--- config.mk ---
export PLATFORM = asap7
export DESIGN_NAME = uart_rx_flat
export DESIGN_NICKNAME = d
export VERILOG_FILES = /design/src/rtl/uart_rx_pkg.sv /design/src/rtl/uart_rx_if.sv /design/src/rtl/uart_rx_sync_2ff.sv /design/src/rtl/uart_rx.sv /design/src/flat_wrapper.sv
export SDC_FILE = /design/constraint.sdc
export NUM_CORES = 1
export LEC_CHECK = 0
export ABC_AREA = 1
export BUFFER_PORTS_ARGS = -buffer_cell BUFx2_ASAP7_75t_R
export CORE_MARGIN = 3
export CORE_UTILIZATION = 56
export CORNER = TC
export CTS_BUF_LIST = BUFx4_ASAP7_75t_R
export DETAILED_ROUTE_END_ITERATION = 8
export PLACE_DENSITY = 0.79
export RECOVER_POWER = 50
export SYNTH_ARGS = -nofsm -noshare
export SYNTH_HDL_FRONTEND = slang
export SYNTH_SLANG_ARGS = --single-unit
--- constraint.sdc ---
# times in ps, capacitances in fF
create_clock -name clk -period 267 [get_ports clk]
set_input_delay 53.4 -clock clk [delete_from_list [all_inputs] [get_ports clk]]
set_output_delay 53.4 -clock clk [all_outputs]
set_load 2 [all_outputs]
--- src/rtl/uart_rx_pkg.sv ---
// Shared UART framing constants and bit-timing helpers for the TX and RX sides.
// Latency: n/a (compile-time constants only).
// Backpressure: n/a.
package uart_rx_pkg;

    // Default line rate and clock frequency shared with uart_tx.
    localparam int BAUD_DEF   = 115200;
    localparam int F_DEF      = 50000000;

    // 8N1 framing: start + 8 data + 1 stop.
    localparam int DATA_BITS  = 8;
    localparam int STOP_BITS  = 1;
    localparam int FRAME_BITS = 1 + DATA_BITS + STOP_BITS;

    // Clocks per bit; callers must keep this >= 4.
    function automatic int cpb_of(input int f, input int baud);
        return f / baud;
    endfunction

    // Offset from the detected start edge to the start-bit centre.
    function automatic int half_of(input int f, input int baud);
        return (f / baud) / 2;
    endfunction

endpackage

--- src/rtl/uart_rx_if.sv ---
// Receive-side bundle: serial line in, byte/strobe/status out.
// Latency: n/a (wiring only).
// Backpressure: none; the consumer must take each valid pulse as it comes.
interface uart_rx_if;
    logic       rx;
    logic [7:0] data;
    logic       valid;
    logic       frame_err;
    logic       busy;

    // The receiver drives the outputs and samples rx.
    modport master (input rx, output data, output valid, output frame_err, output busy);
    // The line driver / byte consumer side.
    modport slave  (output rx, input data, input valid, input frame_err, input busy);
endinterface

--- src/rtl/uart_rx_sync_2ff.sv ---
// Two-flop synchroniser for asynchronous level inputs (serial lines, buttons).
// Latency: 2 clk.
// Backpressure: none.
module sync_2ff #(
    parameter int W = 1
) (
    input  logic         clk,
    input  logic         rst,
    input  logic [W-1:0] d_i,
    output logic [W-1:0] q_o
);
    logic [W-1:0] meta_q;
    logic [W-1:0] sync_q;

    // Resets to all ones so an idle-high line is not seen as a start edge.
    always_ff @(posedge clk or negedge rst) begin
        if (!rst) begin
            meta_q <= '1;
            sync_q <= '1;
        end else begin
            meta_q <= d_i;
            sync_q <= meta_q;
        end
    end

    assign q_o = sync_q;
endmodule

--- src/rtl/uart_rx.sv ---
// 8N1 UART receiver: serial rx -> byte with one-cycle valid, framing-error strobe.
// Latency: ~2 + HALF + 9*CPB + 1 clk from falling start edge to valid.
// Backpressure: none; each byte is presented once and held on data until the next good byte.
module uart_rx
    import uart_rx_pkg::*;
#(
    parameter int BAUD = BAUD_DEF,
    parameter int F    = F_DEF
) (
    input  logic     clk,
    input  logic     rst,
    uart_rx_if.master bus
);
    localparam int CPB  = cpb_of(F, BAUD);
    localparam int HALF = half_of(F, BAUD);
    localparam int CW   = $clog2(CPB);
    localparam int IW   = $clog2(DATA_BITS);

    localparam logic [CW-1:0] CPB_M1   = CW'(CPB - 1);
    localparam logic [CW-1:0] HALF_M1  = CW'(HALF - 1);
    localparam logic [IW-1:0] IDX_LAST = IW'(DATA_BITS - 1);

    typedef enum logic [2:0] {
        S_IDLE,
        S_START,
        S_DATA,
        S_STOP,
        S_WAIT_HIGH
    } state_t;

    state_t                 state_q, state_d;
    logic                   rx_s;
    logic [CW-1:0]          cnt_q;
    logic [IW-1:0]          idx_q;
    logic [DATA_BITS-1:0]   sh_q;
    logic [DATA_BITS-1:0]   data_q;
    logic                   valid_q;
    logic                   ferr_q;
    logic                   busy;
    logic                   tick;

    sync_2ff #(.W(1)) u_sync (
        .clk (clk),
        .rst (rst),
        .d_i (bus.rx),
        .q_o (rx_s)
    );

    assign tick = (cnt_q == '0);

    // State register.
    always_ff @(posedge clk or negedge rst) begin
        if (!rst) state_q <= S_IDLE;
        else      state_q <= state_d;
    end

    // Next-state: every decision is taken on the synchronised line at a tick.
    always_comb begin
        state_d = state_q;
        unique case (state_q)
            S_IDLE:      if (!rx_s) state_d = S_START;
            S_START:     if (tick)  state_d = rx_s ? S_IDLE : S_DATA;
            S_DATA:      if (tick && idx_q == IDX_LAST) state_d = S_STOP;
            S_STOP:      if (tick)  state_d = rx_s ? S_IDLE : S_WAIT_HIGH;
            S_WAIT_HIGH: if (rx_s)  state_d = S_IDLE;
            default:     state_d = S_IDLE;
        endcase
    end

    // Outputs: busy covers everything from start detection until back in IDLE.
    always_comb begin
        busy = (state_q != S_IDLE);
    end

    // Bit timer, shifter and output strobes; strobes default low so they last one clk.
    always_ff @(posedge clk or negedge rst) begin
        if (!rst) begin
            cnt_q   <= '0;
            idx_q   <= '0;
            sh_q    <= '0;
            data_q  <= '0;
            valid_q <= 1'b0;
            ferr_q  <= 1'b0;
        end else begin
            valid_q <= 1'b0;
            ferr_q  <= 1'b0;
            unique case (state_q)
                S_IDLE: begin
                    if (!rx_s) cnt_q <= HALF_M1;
                end
                S_START: begin
                    if (tick) begin
                        cnt_q <= CPB_M1;
                        idx_q <= '0;
                    end else begin
                        cnt_q <= cnt_q - 1'b1;
                    end
                end
                S_DATA: begin
                    if (tick) begin
                        sh_q  <= {rx_s, sh_q[DATA_BITS-1:1]};
                        cnt_q <= CPB_M1;
                        idx_q <= idx_q + 1'b1;
                    end else begin
                        cnt_q <= cnt_q - 1'b1;
                    end
                end
                S_STOP: begin
                    if (tick) begin
                        if (rx_s) begin
                            data_q  <= sh_q;
                            valid_q <= 1'b1;
                        end else begin
                            ferr_q  <= 1'b1;
                        end
                    end else begin
                        cnt_q <= cnt_q - 1'b1;
                    end
                end
                default: ;
            endcase
        end
    end

    assign bus.data      = data_q;
    assign bus.valid     = valid_q;
    assign bus.frame_err = ferr_q;
    assign bus.busy      = busy;
endmodule

--- src/flat_wrapper.sv ---
// flat-port wrapper written by rule: the top's interface ports become plain ports
module uart_rx_flat import uart_rx_pkg::*;
#(
    parameter int BAUD = BAUD_DEF,
    parameter int F    = F_DEF
)
  (clk, rst, bus_rx, bus_data, bus_valid, bus_frame_err, bus_busy);
  uart_rx_if bus_i ();
  input  logic clk;
  input  logic rst;
  input wire logic [$bits(bus_i.rx)-1:0] bus_rx;
  output wire logic [$bits(bus_i.data)-1:0] bus_data;
  output wire logic [$bits(bus_i.valid)-1:0] bus_valid;
  output wire logic [$bits(bus_i.frame_err)-1:0] bus_frame_err;
  output wire logic [$bits(bus_i.busy)-1:0] bus_busy;
  assign bus_i.rx = bus_rx;
  assign bus_data = bus_i.data;
  assign bus_valid = bus_i.valid;
  assign bus_frame_err = bus_i.frame_err;
  assign bus_busy = bus_i.busy;
  uart_rx #(.BAUD(BAUD), .F(F)) u_core (.clk(clk), .rst(rst), .bus(bus_i));
endmodule
# Word-level counts from Yosys, hierarchy flattened
# Cells that the tools add are included.
# totals
in_bits	3
ff_bits	35
output_inout_bits	11
word_cells	56
# op_classes
eq_ne	12
reduce_logical	12
n_mux	21
add_sub_neg	2
# ops
operator	n
$mux 9	3
$pmux 9 s3	1
$mux 3	8
$pmux 3 s5	1
$logic_not 9->1	1
$reduce_and 3->1	3
$sub 9x1->9 const B	1
$ne 2x1->1 const B	4
$eq 3x2->1 const B	2
$eq 3x3->1 const B	2
$mux 1	6
$ne 2x2->1 const B	3
$pmux 3 s2	1
$reduce_bool 3->1	2
$reduce_and 5->1	1
$add 3x1->3 const B	1
$eq 3x1->1 const B	1
$logic_not 3->1	1
$mux 2	1
$reduce_and 2->1	1
$reduce_bool 2->1	1
$reduce_or 2->1	1
$logic_and 1x1->1	1

# Depth between registers and ports, before layout
# Gate-level depths: netlist of the first run.
# logic_depth
ltp_word	4
ltp_mapped	8
depth_no_buf	7

# Cells and area by module
# A second synthesis of the first run with hierarchy kept.
# unflattened
hier_cells	209
area_unflattened_um2	30.297
# modules_own_cells
mod	cells_each	instances	area_per_inst_um2
uart_rx	204	1	29.350
sync_2ff	5	1	0.948

# Worst setup path after synthesis of the first run
# OpenSTA, ideal clock, no wires.
# synth_path
path_kind	register to register
start	register u_core.cnt_q[1]
end	register u_core.cnt_q[3]
path_stages_with_launch	7
arrival_time_ps	253.1
period_less_slack_ps	274.9
path_slack_ps	-7.9
cell_sequence	DFFASRHQNx1 > NAND2x2 > NOR2x2 > NAND3x1 > OAI21x1 > AND2x2 > NOR2x2
# synth_between
elab_chain_cells	3
elab_cells_between_ends	7
# synth_lines
item	line	rtl
start, declared	uart_rx.sv:33	logic [CW-1:0] cnt_q;
start signal, assigned	uart_rx.sv:96	cnt_q <= cnt_q - 1'b1;
start signal, assigned	uart_rx.sv:105	cnt_q <= cnt_q - 1'b1;
start signal, assigned	uart_rx.sv:117	cnt_q <= cnt_q - 1'b1;
$sub 9x1->9 or $logic_not 9->1 (tied branches)	--	
$mux 9, or another cell as far along	uart_rx.sv:92, uart_rx.sv:100	
$pmux 9 s3 or $reduce_and 3->1 (tied branches)	--	
# Parallel ways exist; a longest one is shown, timed or not. The select of a mux whose other input is x is not followed.
# A chain may end at the register's enable or synchronous reset.

# Final worst setup path of the first run
# layout_path
start	register u_core.state_q[0]
end	output bus_busy
# layout_between
elab_chain_cells	1
# layout_lines
item	line	rtl
start, declared	uart_rx.sv:31	state_t state_q, state_d;
start signal, assigned	uart_rx.sv:54	else state_q <= state_d;
$reduce_bool 3->1	uart_rx.sv:72	busy = (state_q != S_IDLE);
end, declared	flat_wrapper.sv:15	output wire logic [$bits(bus_i.busy)-1:0] bus_busy;
# No other way between the ends.

==> results.py, run 1 <==
metrics = {
    "sta": {
        "maxSlewViolCount": 0,
        "max_clock_freq_ghz": 3.86,
        "max_slew.worst_pin.slew_ps": 157,
        "hold_violations": 0,
        "setup_repair_after_global_routing_missed_its_margin": "yes",
        "clock_skew_ps": 4.25,
        "finalCriticalPeriod_ps": 259,
        "final-setup-viol-count": 0,
        "final.period_utilization_pct": 97.1,
        "headroom_to_the_max_slew_limit_pct": 51.0,
    },
    "logic_synthesis": {
        "dominant_combinational_cell_family_by_area_after_synthesis": "simple AND/OR/NAND/NOR gates",
        "synth-compound-area-share_pct": 17.6,
        "synth_largest_type_area_fraction_pct": 44.3,
        "synth.ff_latch_count": 35,
        "instance_count_of_the_mapped_netlist": 206,
        "synth-adder-area-share_pct": 0,
        "yosys.area_share.xor_xnor_pct": 3.75,
        "synth_area_leaders": "DFFASRHQNx1_ASAP7_75t_R (44%), OAI21x1_ASAP7_75t_R (12%), NAND2x1_ASAP7_75t_R (9.9%), NAND3x1_ASAP7_75t_R (6.4%), INVx1_ASAP7_75t_R (5.3%)",
        "yosys.area_share.simple_pct": 27.6,
        "post_synth.cell_area_avg_um2": 0.145,
        "biggest_area_consumer_among_synthesized_cells": "DFFASRHQNx1_ASAP7_75t_R",
        "synth.yosys.seq_area_share_pct": 44.3,
        "ys_types": 22,
        "yosysWarnings": 1,
        "post_synth_instance_area_um2": 29.9,
    },
    "worst_setup_path": {
        "rrSetupSlack_ps": 9,
        "timing.critical_path.fanout_max": 4,
        "path_class": "reg -> out",
        "regToRegStartpoint": "u_core.cnt_q[3]$_DFFE_PN0P_",
        "timing.critical_path.slowest_stage_cell": "DFFASRHQNx1_ASAP7_75t_R",
        "setup.worst_path.start_class": "flop",
        "slowest_delay_ps": 77,
        "critical_path.cell_chain": "NAND2x2 > NOR2x2 > INVx1 > BUFx3",
        "worst_r2r_endpoint": "u_core.sh_q[5]$_DFFE_PN0P_",
        "cp_top_family": "flip-flops",
        "timing.critical_path.to_type": "output pin",
        "r2r.worst_path.cells": 8,
        "critical_path_required_ps": 214,
        "buffers_plus_inverters_on_the_worst_setup_path": 2,
        "crit_arrival_ps": 206,
    },
    "finish": {
        "post_route_cells_drive_above_1_share_pct": 26.8,
        "final_util_pct": 73.3,
        "nets": 289,
        "area_growth_pct": 24.5,
        "ant_diodes": 0,
        "final_area_um2": 37.2,
    },
    "clocking": {
        "root_buffer": "BUFx4_ASAP7_75t_R",
        "cts_tree": "done",
        "worst_skew_late_latency_ps": 57,
        "clock_transition_at_the_registers_of_the_reported_paths_ps": 22,
        "cts.path.max_buffers": 2,
        "htree_num_levels": 2,
        "number_of_cts_inserted_buffers": 5,
        "numClockSinks": 35,
    },
    "die": {
        "core_region_area_um2": 50.8,
        "io_pins": 14,
        "std_cell_rows": 26,
        "floorplan.die_area_um2": 177,
        "die_w_um": 13.3,
        "die_h_um": 13.3,
        "initial_core_util_pct": 58.9,
    },
    "power": {
        "p_per_area_nw_per_um2": 5410,
        "cellLeakagePower_nw": 31.6,
        "irDropWorstVdd_mv": 2.06,
    },
    "place": {
        "postPlaceCellArea_um2": 35.5,
        "detailed_place_hpwl_um": 372,
        "portBuffers": 13,
        "gpl.final_weighted_congestion": 0.546,
    },
    "global_routing": {
        "overflow": 0,
        "grt_first_pass_wirelength_um": 806,
        "grt_use_total_pct": 3.46,
        "first_global_vias": 1719,
        "grt_start_max_net_pins": 36,
    },
    "min_path": {
        "worst_hold_endpoint": "u_core.u_sync.meta_q$_DFF_PN1_",
        "worstHoldPathType": "in -> reg",
        "hold_start": "bus_rx",
        "hold_path_depth": 2,
    },
    "status": {
        "outcome": "finished clean",
    },
    "route": {
        "remaining_antenna_violation_count_after_routing": 0,
        "drtIter0Drc": 33,
        "vias": 1927,
        "post-route-drc-count": 0,
        "detailedRoute.firstPassIterationCount": 3,
        "avgViaCountPerCell": 5.68,
        "routed_length_per_placed_instance_um": 1.42,
        "routed_wirelength_um": 480,
    },
    "flow_run": {
        "max_cap_viol_count": 0,
    },
}
[layout make-up]
class / instances / area (um2)
clock inverter: 3 / 0.233
fill: 268 / 13.6
multi-input combinational: 130 / 15.0
timing repair buffer: 43 / 3.63
clock buffer: 5 / 0.510
inverter: 36 / 1.57
tap: 52 / 1.52
sequential: 35 / 13.3
tie: 35 / 1.53
[cells in the final DEF (no fill, tap or decap), drive strengths merged]
cell type / count
AO21: 5
NOR3: 1
NOR2: 18
OAI21: 31
NAND2: 38
DFFASRHQN: 35
OR3: 1
AND3: 3
XOR2: 5
OA21: 2
NAND3: 12
TIEHI: 35
BUF: 48
AND2: 4
XNOR2: 2
OAI22: 3
INV: 39
AOI21: 5
[registers in the layout, summed over array words and instances (netlist names)]
name	count
u_core.idx_q	3
u_core.bus.data	8
u_core.bus.frame_err	1
u_core.u_sync.q_o	1
u_core.bus.valid	1
u_core.u_sync.meta_q	1
u_core.state_q	3
u_core.sh_q	8
u_core.cnt_q	9
[what timing repair did]
item / CTS / global route
setup buffers: 4 / 5
pin swaps: 2 / 4
gates resized for setup: 2 / 1
setup endpoints to repair: 1 / 7
endpoints found under the hold margin: 1 / 0
hold buffers: 1 / 0
[power breakdown]
group / internal [mW] / switching (mW) / total, mW / leakage (nW)
combinational: 0.00221 / 0.0101 / 0.0123 / 25.5
clock: 0.0387 / 0.0572 / 0.0959 / 0.853
sequential: 0.0923 / 0.000779 / 0.0930 / 5.30
[cell families after synthesis]
kind of cell / Yosys count
xor gates and xnor gates: 7
other: 1
and+or+nand+nor: 77
AOI/OAI and AO/OA: 46
DFF: 35
buffers and inverters: 40
[layer usage]
| metal | share of wire, % | wire [um] | track usage (%) | up-vias |
|---|---|---|---|---|
| M1 | - | - | - | 766 |
| M2 | 41 | 199 | 8.22 | 1055 |
| M3 | 48 | 229 | 6.29 | 94 |
| M4 | 9.0 | 43 | 1.33 | 12 |
| M5 | 1.7 | 8 | 1.01 | 0 |
| M6 | 0 | 0 | 0 | 0 |
| M7 | 0 | 0 | 0 | - |
[cell usage after synthesis]
cell type,number
NAND2x1_ASAP7_75t_R,34
TIEHIx1_ASAP7_75t_R,1
OAI21x1_ASAP7_75t_R,31
DFFASRHQNx1_ASAP7_75t_R,35
XNOR2x2_ASAP7_75t_R,2
INVx1_ASAP7_75t_R,36
NAND3x1_ASAP7_75t_R,12
NOR2x2_ASAP7_75t_R,4
AND2x2_ASAP7_75t_R,4
BUFx2_ASAP7_75t_R,3
NOR3x1_ASAP7_75t_R,1
BUFx6f_ASAP7_75t_R,1
AO21x1_ASAP7_75t_R,5
AOI21x1_ASAP7_75t_R,5
NOR2x1_ASAP7_75t_R,14
OA21x2_ASAP7_75t_R,2
XOR2x2_ASAP7_75t_R,5
NAND2x2_ASAP7_75t_R,4
AND3x4_ASAP7_75t_R,1
OR3x1_ASAP7_75t_R,1
OAI22x1_ASAP7_75t_R,3
AND3x1_ASAP7_75t_R,2
[worst max path at each step]
stage                                        startpoint                          to  slack [ps]  depth (start not counted)
after floorplan             u_core.cnt_q[1]$_DFFE_PN0P_  u_core.sh_q[7]$_DFFE_PN0P_        -0.2                          7
after global placement      u_core.cnt_q[6]$_DFFE_PN0P_  u_core.sh_q[3]$_DFFE_PN0P_          12                          7
after detailed placement    u_core.cnt_q[6]$_DFFE_PN0P_  u_core.sh_q[5]$_DFFE_PN0P_          10                          7
after CTS                   u_core.cnt_q[2]$_DFFE_PN0P_  u_core.sh_q[7]$_DFFE_PN0P_           3                          7
after global routing      u_core.state_q[0]$_DFFE_PN0P_                    bus_busy        -0.8                          4
final                     u_core.state_q[0]$_DFFE_PN0P_                    bus_busy           8                          4
[stage by stage]
step	std cells	hold slack, ps	TNS (ps)	power (mW)	worst slack [ps]
after floorplan	240	26.7	-0.235	0.104	-0.235
after global placement	322	46.7	0	0.108	11.6
after detailed placement	322	47.9	0	0.108	9.71
after CTS	334	12.0	0	0.203	3.24
after global routing	339	9.67	-0.817	0.208	-0.817
final	339	13.3	0	0.201	7.82
No activity file was read; power rests on OpenSTA's default activity.
==> run 2: changes to the inputs <==
ABC_AREA = unset   (was 1)
==> run 2 against run 1 <==
  * Total power barely moved
  * Clock skew fell by 0.57 ps
  * Final cell count fell by 11%
  * Critical endpoint unchanged
  * Routed wire length fell by 1.5%
  * Synthesized area fell by 6.9%
  * Register-to-register slack barely moved
==> results.py, run 2 <==
metrics = {
    "status": {
        "outcome": "finished clean",
    },
    "worst_setup_path": {
        "critical_path_required_ps": 214,
        "setup.worst_path.start": "u_core.state_q[2]$_DFFE_PN0P_",
        "regToRegStartpoint": "u_core.cnt_q[4]$_DFFE_PN0P_",
        "timing.critical_path.to_type": "output pin",
        "critical_path.cell_chain": "AND2x2 > NAND2x2 > BUFx6f",
        "path_class": "reg -> out",
        "buffers_plus_inverters_on_the_worst_setup_path": 1,
        "setup.worst_path.start_class": "flop",
        "slowest_delay_ps": 78,
        "critical_path_cell_count": 3,
        "cp_top_family": "flip-flops",
        "worst_r2r_endpoint": "u_core.bus.data[4]$_DFFE_PN0P_",
        "r2r.worst_path.cells": 3,
        "crit_arrival_ps": 210,
        "cp-endpoint": "bus_busy",
        "rrSetupSlack_ps": 8,
        "timing.critical_path.fanout_max": 5,
        "timing.critical_path.slowest_stage_cell": "DFFASRHQNx1_ASAP7_75t_R",
    },
    "sta": {
        "final-setup-viol-count": 0,
        "headroom_to_the_max_slew_limit_pct": 53.4,
        "maxSlewViolCount": 0,
        "max_clock_freq_ghz": 3.80,
        "clock_skew_ps": 3.69,
        "hold_violations": 0,
        "finalCriticalPeriod_ps": 263,
        "tns_ps": 0,
        "setup_repair_after_global_routing_missed_its_margin": "yes",
        "slack_of_the_critical_path_ps": 3.97,
        "max_slew.worst_pin.slew_ps": 149,
        "final.period_utilization_pct": 98.5,
    },
    "route": {
        "detailedRoute.firstPassIterationCount": 2,
        "avgViaCountPerCell": 6.02,
        "routed_wirelength_um": 473,
        "routed_length_per_placed_instance_um": 1.57,
        "vias": 1819,
        "drtIter0Drc": 80,
        "remaining_antenna_violation_count_after_routing": 0,
        "post-route-drc-count": 0,
    },
    "die": {
        "die_w_um": 13.1,
        "core_region_area_um2": 47.4,
        "std_cell_rows": 25,
        "io_pins": 14,
        "die_h_um": 13.1,
        "initial_core_util_pct": 58.8,
        "floorplan.die_area_um2": 170,
    },
    "clocking": {
        "number_of_cts_inserted_buffers": 5,
        "clock_transition_at_the_registers_of_the_reported_paths_ps": 25,
        "numClockSinks": 35,
        "cts.path.max_buffers": 2,
        "cts_tree": "done",
        "htree_num_levels": 2,
        "root_buffer": "BUFx4_ASAP7_75t_R",
        "worst_skew_late_latency_ps": 56,
    },
    "global_routing": {
        "first_global_vias": 1709,
        "grt_use_total_pct": 3.52,
        "grt_start_max_net_pins": 36,
        "grt_first_pass_wirelength_um": 778,
        "overflow": 0,
    },
    "logic_synthesis": {
        "post_synth_instance_area_um2": 27.9,
        "synth_area_leaders": "DFFASRHQNx1_ASAP7_75t_R (48%), NAND2x1_ASAP7_75t_R (8.5%), OA21x2_ASAP7_75t_R (7.3%), INVx1_ASAP7_75t_R (4.7%), BUFx6f_ASAP7_75t_R (4.2%)",
        "yosysWarnings": 1,
        "synth_largest_type_area_fraction_pct": 47.6,
        "post-synth-top-count-cell": "DFFASRHQNx1_ASAP7_75t_R",
        "synth.yosys.seq_area_share_pct": 47.6,
        "ys_types": 32,
        "synth_flop_cell": "DFFASRHQNx1_ASAP7_75t_R",
        "post_synth.cell_area_avg_um2": 0.147,
        "most_numerous_cell_types_in_the_synthesized_netlist": "DFFASRHQNx1_ASAP7_75t_R (35), INVx1_ASAP7_75t_R (30), NAND2x1_ASAP7_75t_R (27)",
        "biggest_area_consumer_among_synthesized_cells": "DFFASRHQNx1_ASAP7_75t_R",
        "ys_async_sr_fraction_pct": 100,
        "instance_count_of_the_mapped_netlist": 190,
        "synth.ff_latch_count": 35,
    },
    "power": {
        "p_per_area_nw_per_um2": 6100,
        "post-layout-total-power_uw": 201,
        "cellLeakagePower_nw": 29.0,
        "irDropWorstVdd_mv": 2.12,
    },
    "min_path": {
        "worstHoldPathType": "in -> reg",
        "hold_path_depth": 2,
    },
    "finish": {
        "post_route_cells_drive_above_1_share_pct": 31.3,
        "nets": 254,
        "final_util_pct": 69.5,
        "largest_register_ff_count": 9,
        "nFillCells": 271,
        "ant_diodes": 0,
        "final_cell_mix": "DFFASRHQNx1_ASAP7_75t_R (35), TIEHIx1_ASAP7_75t_R (35), INVx1_ASAP7_75t_R (30)",
        "regMostFlops": "u_core.cnt_q",
        "area_growth_pct": 18.3,
    },
    "flow_run": {
        "max_cap_viol_count": 0,
    },
    "place": {
        "pre_cts_worst_setup_slack_ps": 7.68,
        "portBuffers": 13,
        "gpl.final_weighted_congestion": 0.526,
        "detailed_place_hpwl_um": 359,
    },
}
==> run 2: report_power, final <==
group / switching (mW) / internal [mW]
clock network: 0.0596 / 0.0405
registers: 0.000374 / 0.0922
logic: 0.00738 / 0.00102
==> run 2: layer usage <==
layer | routed length, um | GRT usage, % | vias up | share of wire (%)
M5 | 11 | 0.892 | 0 | 2.3
M4 | 31 | 1.33 | 15 | 6.6
M7 | 0 | 0 | - | 0
M6 | 0 | 0 | 0 | 0
M1 | - | - | 714 | -
M3 | 253 | 7.31 | 72 | 53
M2 | 177 | 7.43 | 1018 | 37
==> run 2: kinds of logic after synthesis <==
family	after synthesis	synth area share (%)
other	1	0.157
AOI/OAI and AO/OA	42	16.3
DFF	35	47.6
buffers and inverters	42	10.2
xor gates and xnor gates	1	0.576
and+or+nand+nor	69	25.2
==> run 2: worst min path at each step <==
stage	start	to	slack, ps
2_1_floorplan	rst	u_core.u_sync.meta_q$_DFF_PN1_	27
3_3_place_gp	u_core.u_sync.meta_q$_DFF_PN1_	u_core.u_sync.q_o$_DFF_PN1_	47
3_5_place_dp	u_core.u_sync.meta_q$_DFF_PN1_	u_core.u_sync.q_o$_DFF_PN1_	49
4_1_cts	bus_rx	u_core.u_sync.meta_q$_DFF_PN1_	13
5_1_grt	bus_rx	u_core.u_sync.meta_q$_DFF_PN1_	10
6_report	bus_rx	u_core.u_sync.meta_q$_DFF_PN1_	13
==> run 2: timing repair <==
| item | CTS | global route |
|---|---|---|
| hold buffers | 1 | 0 |
| endpoints found under the hold margin | 1 | 0 |
| endpoints found under the setup margin | 1 | 10 |
| pin swaps | 0 | 2 |
| gates resized for setup | 0 | 4 |
| setup buffers | 2 | 4 |
==> run 2: per-stage QoR <==
stage	hold slack [ps]	cell area [um2]	std cells
after floorplan	26.7	29.3	224
after detailed placement	48.9	31.4	287
after global placement	47.4	31.4	287
final	13.0	33.0	302
after global routing	10.4	33.0	302
after CTS	12.6	32.5	298
==> run 2: final cells by class <==
type	count	area (um2)	share of cell area, %
repair buffers	32	2.78	8.45
multi-input cells	112	11.8	35.8
flip-flops and latches	35	13.3	40.3
clock buffers	5	0.510	1.55
well taps	50	1.46	4.42
clock inverters	3	0.292	0.885
inverters	30	1.31	3.98
tie cells	35	1.53	4.65
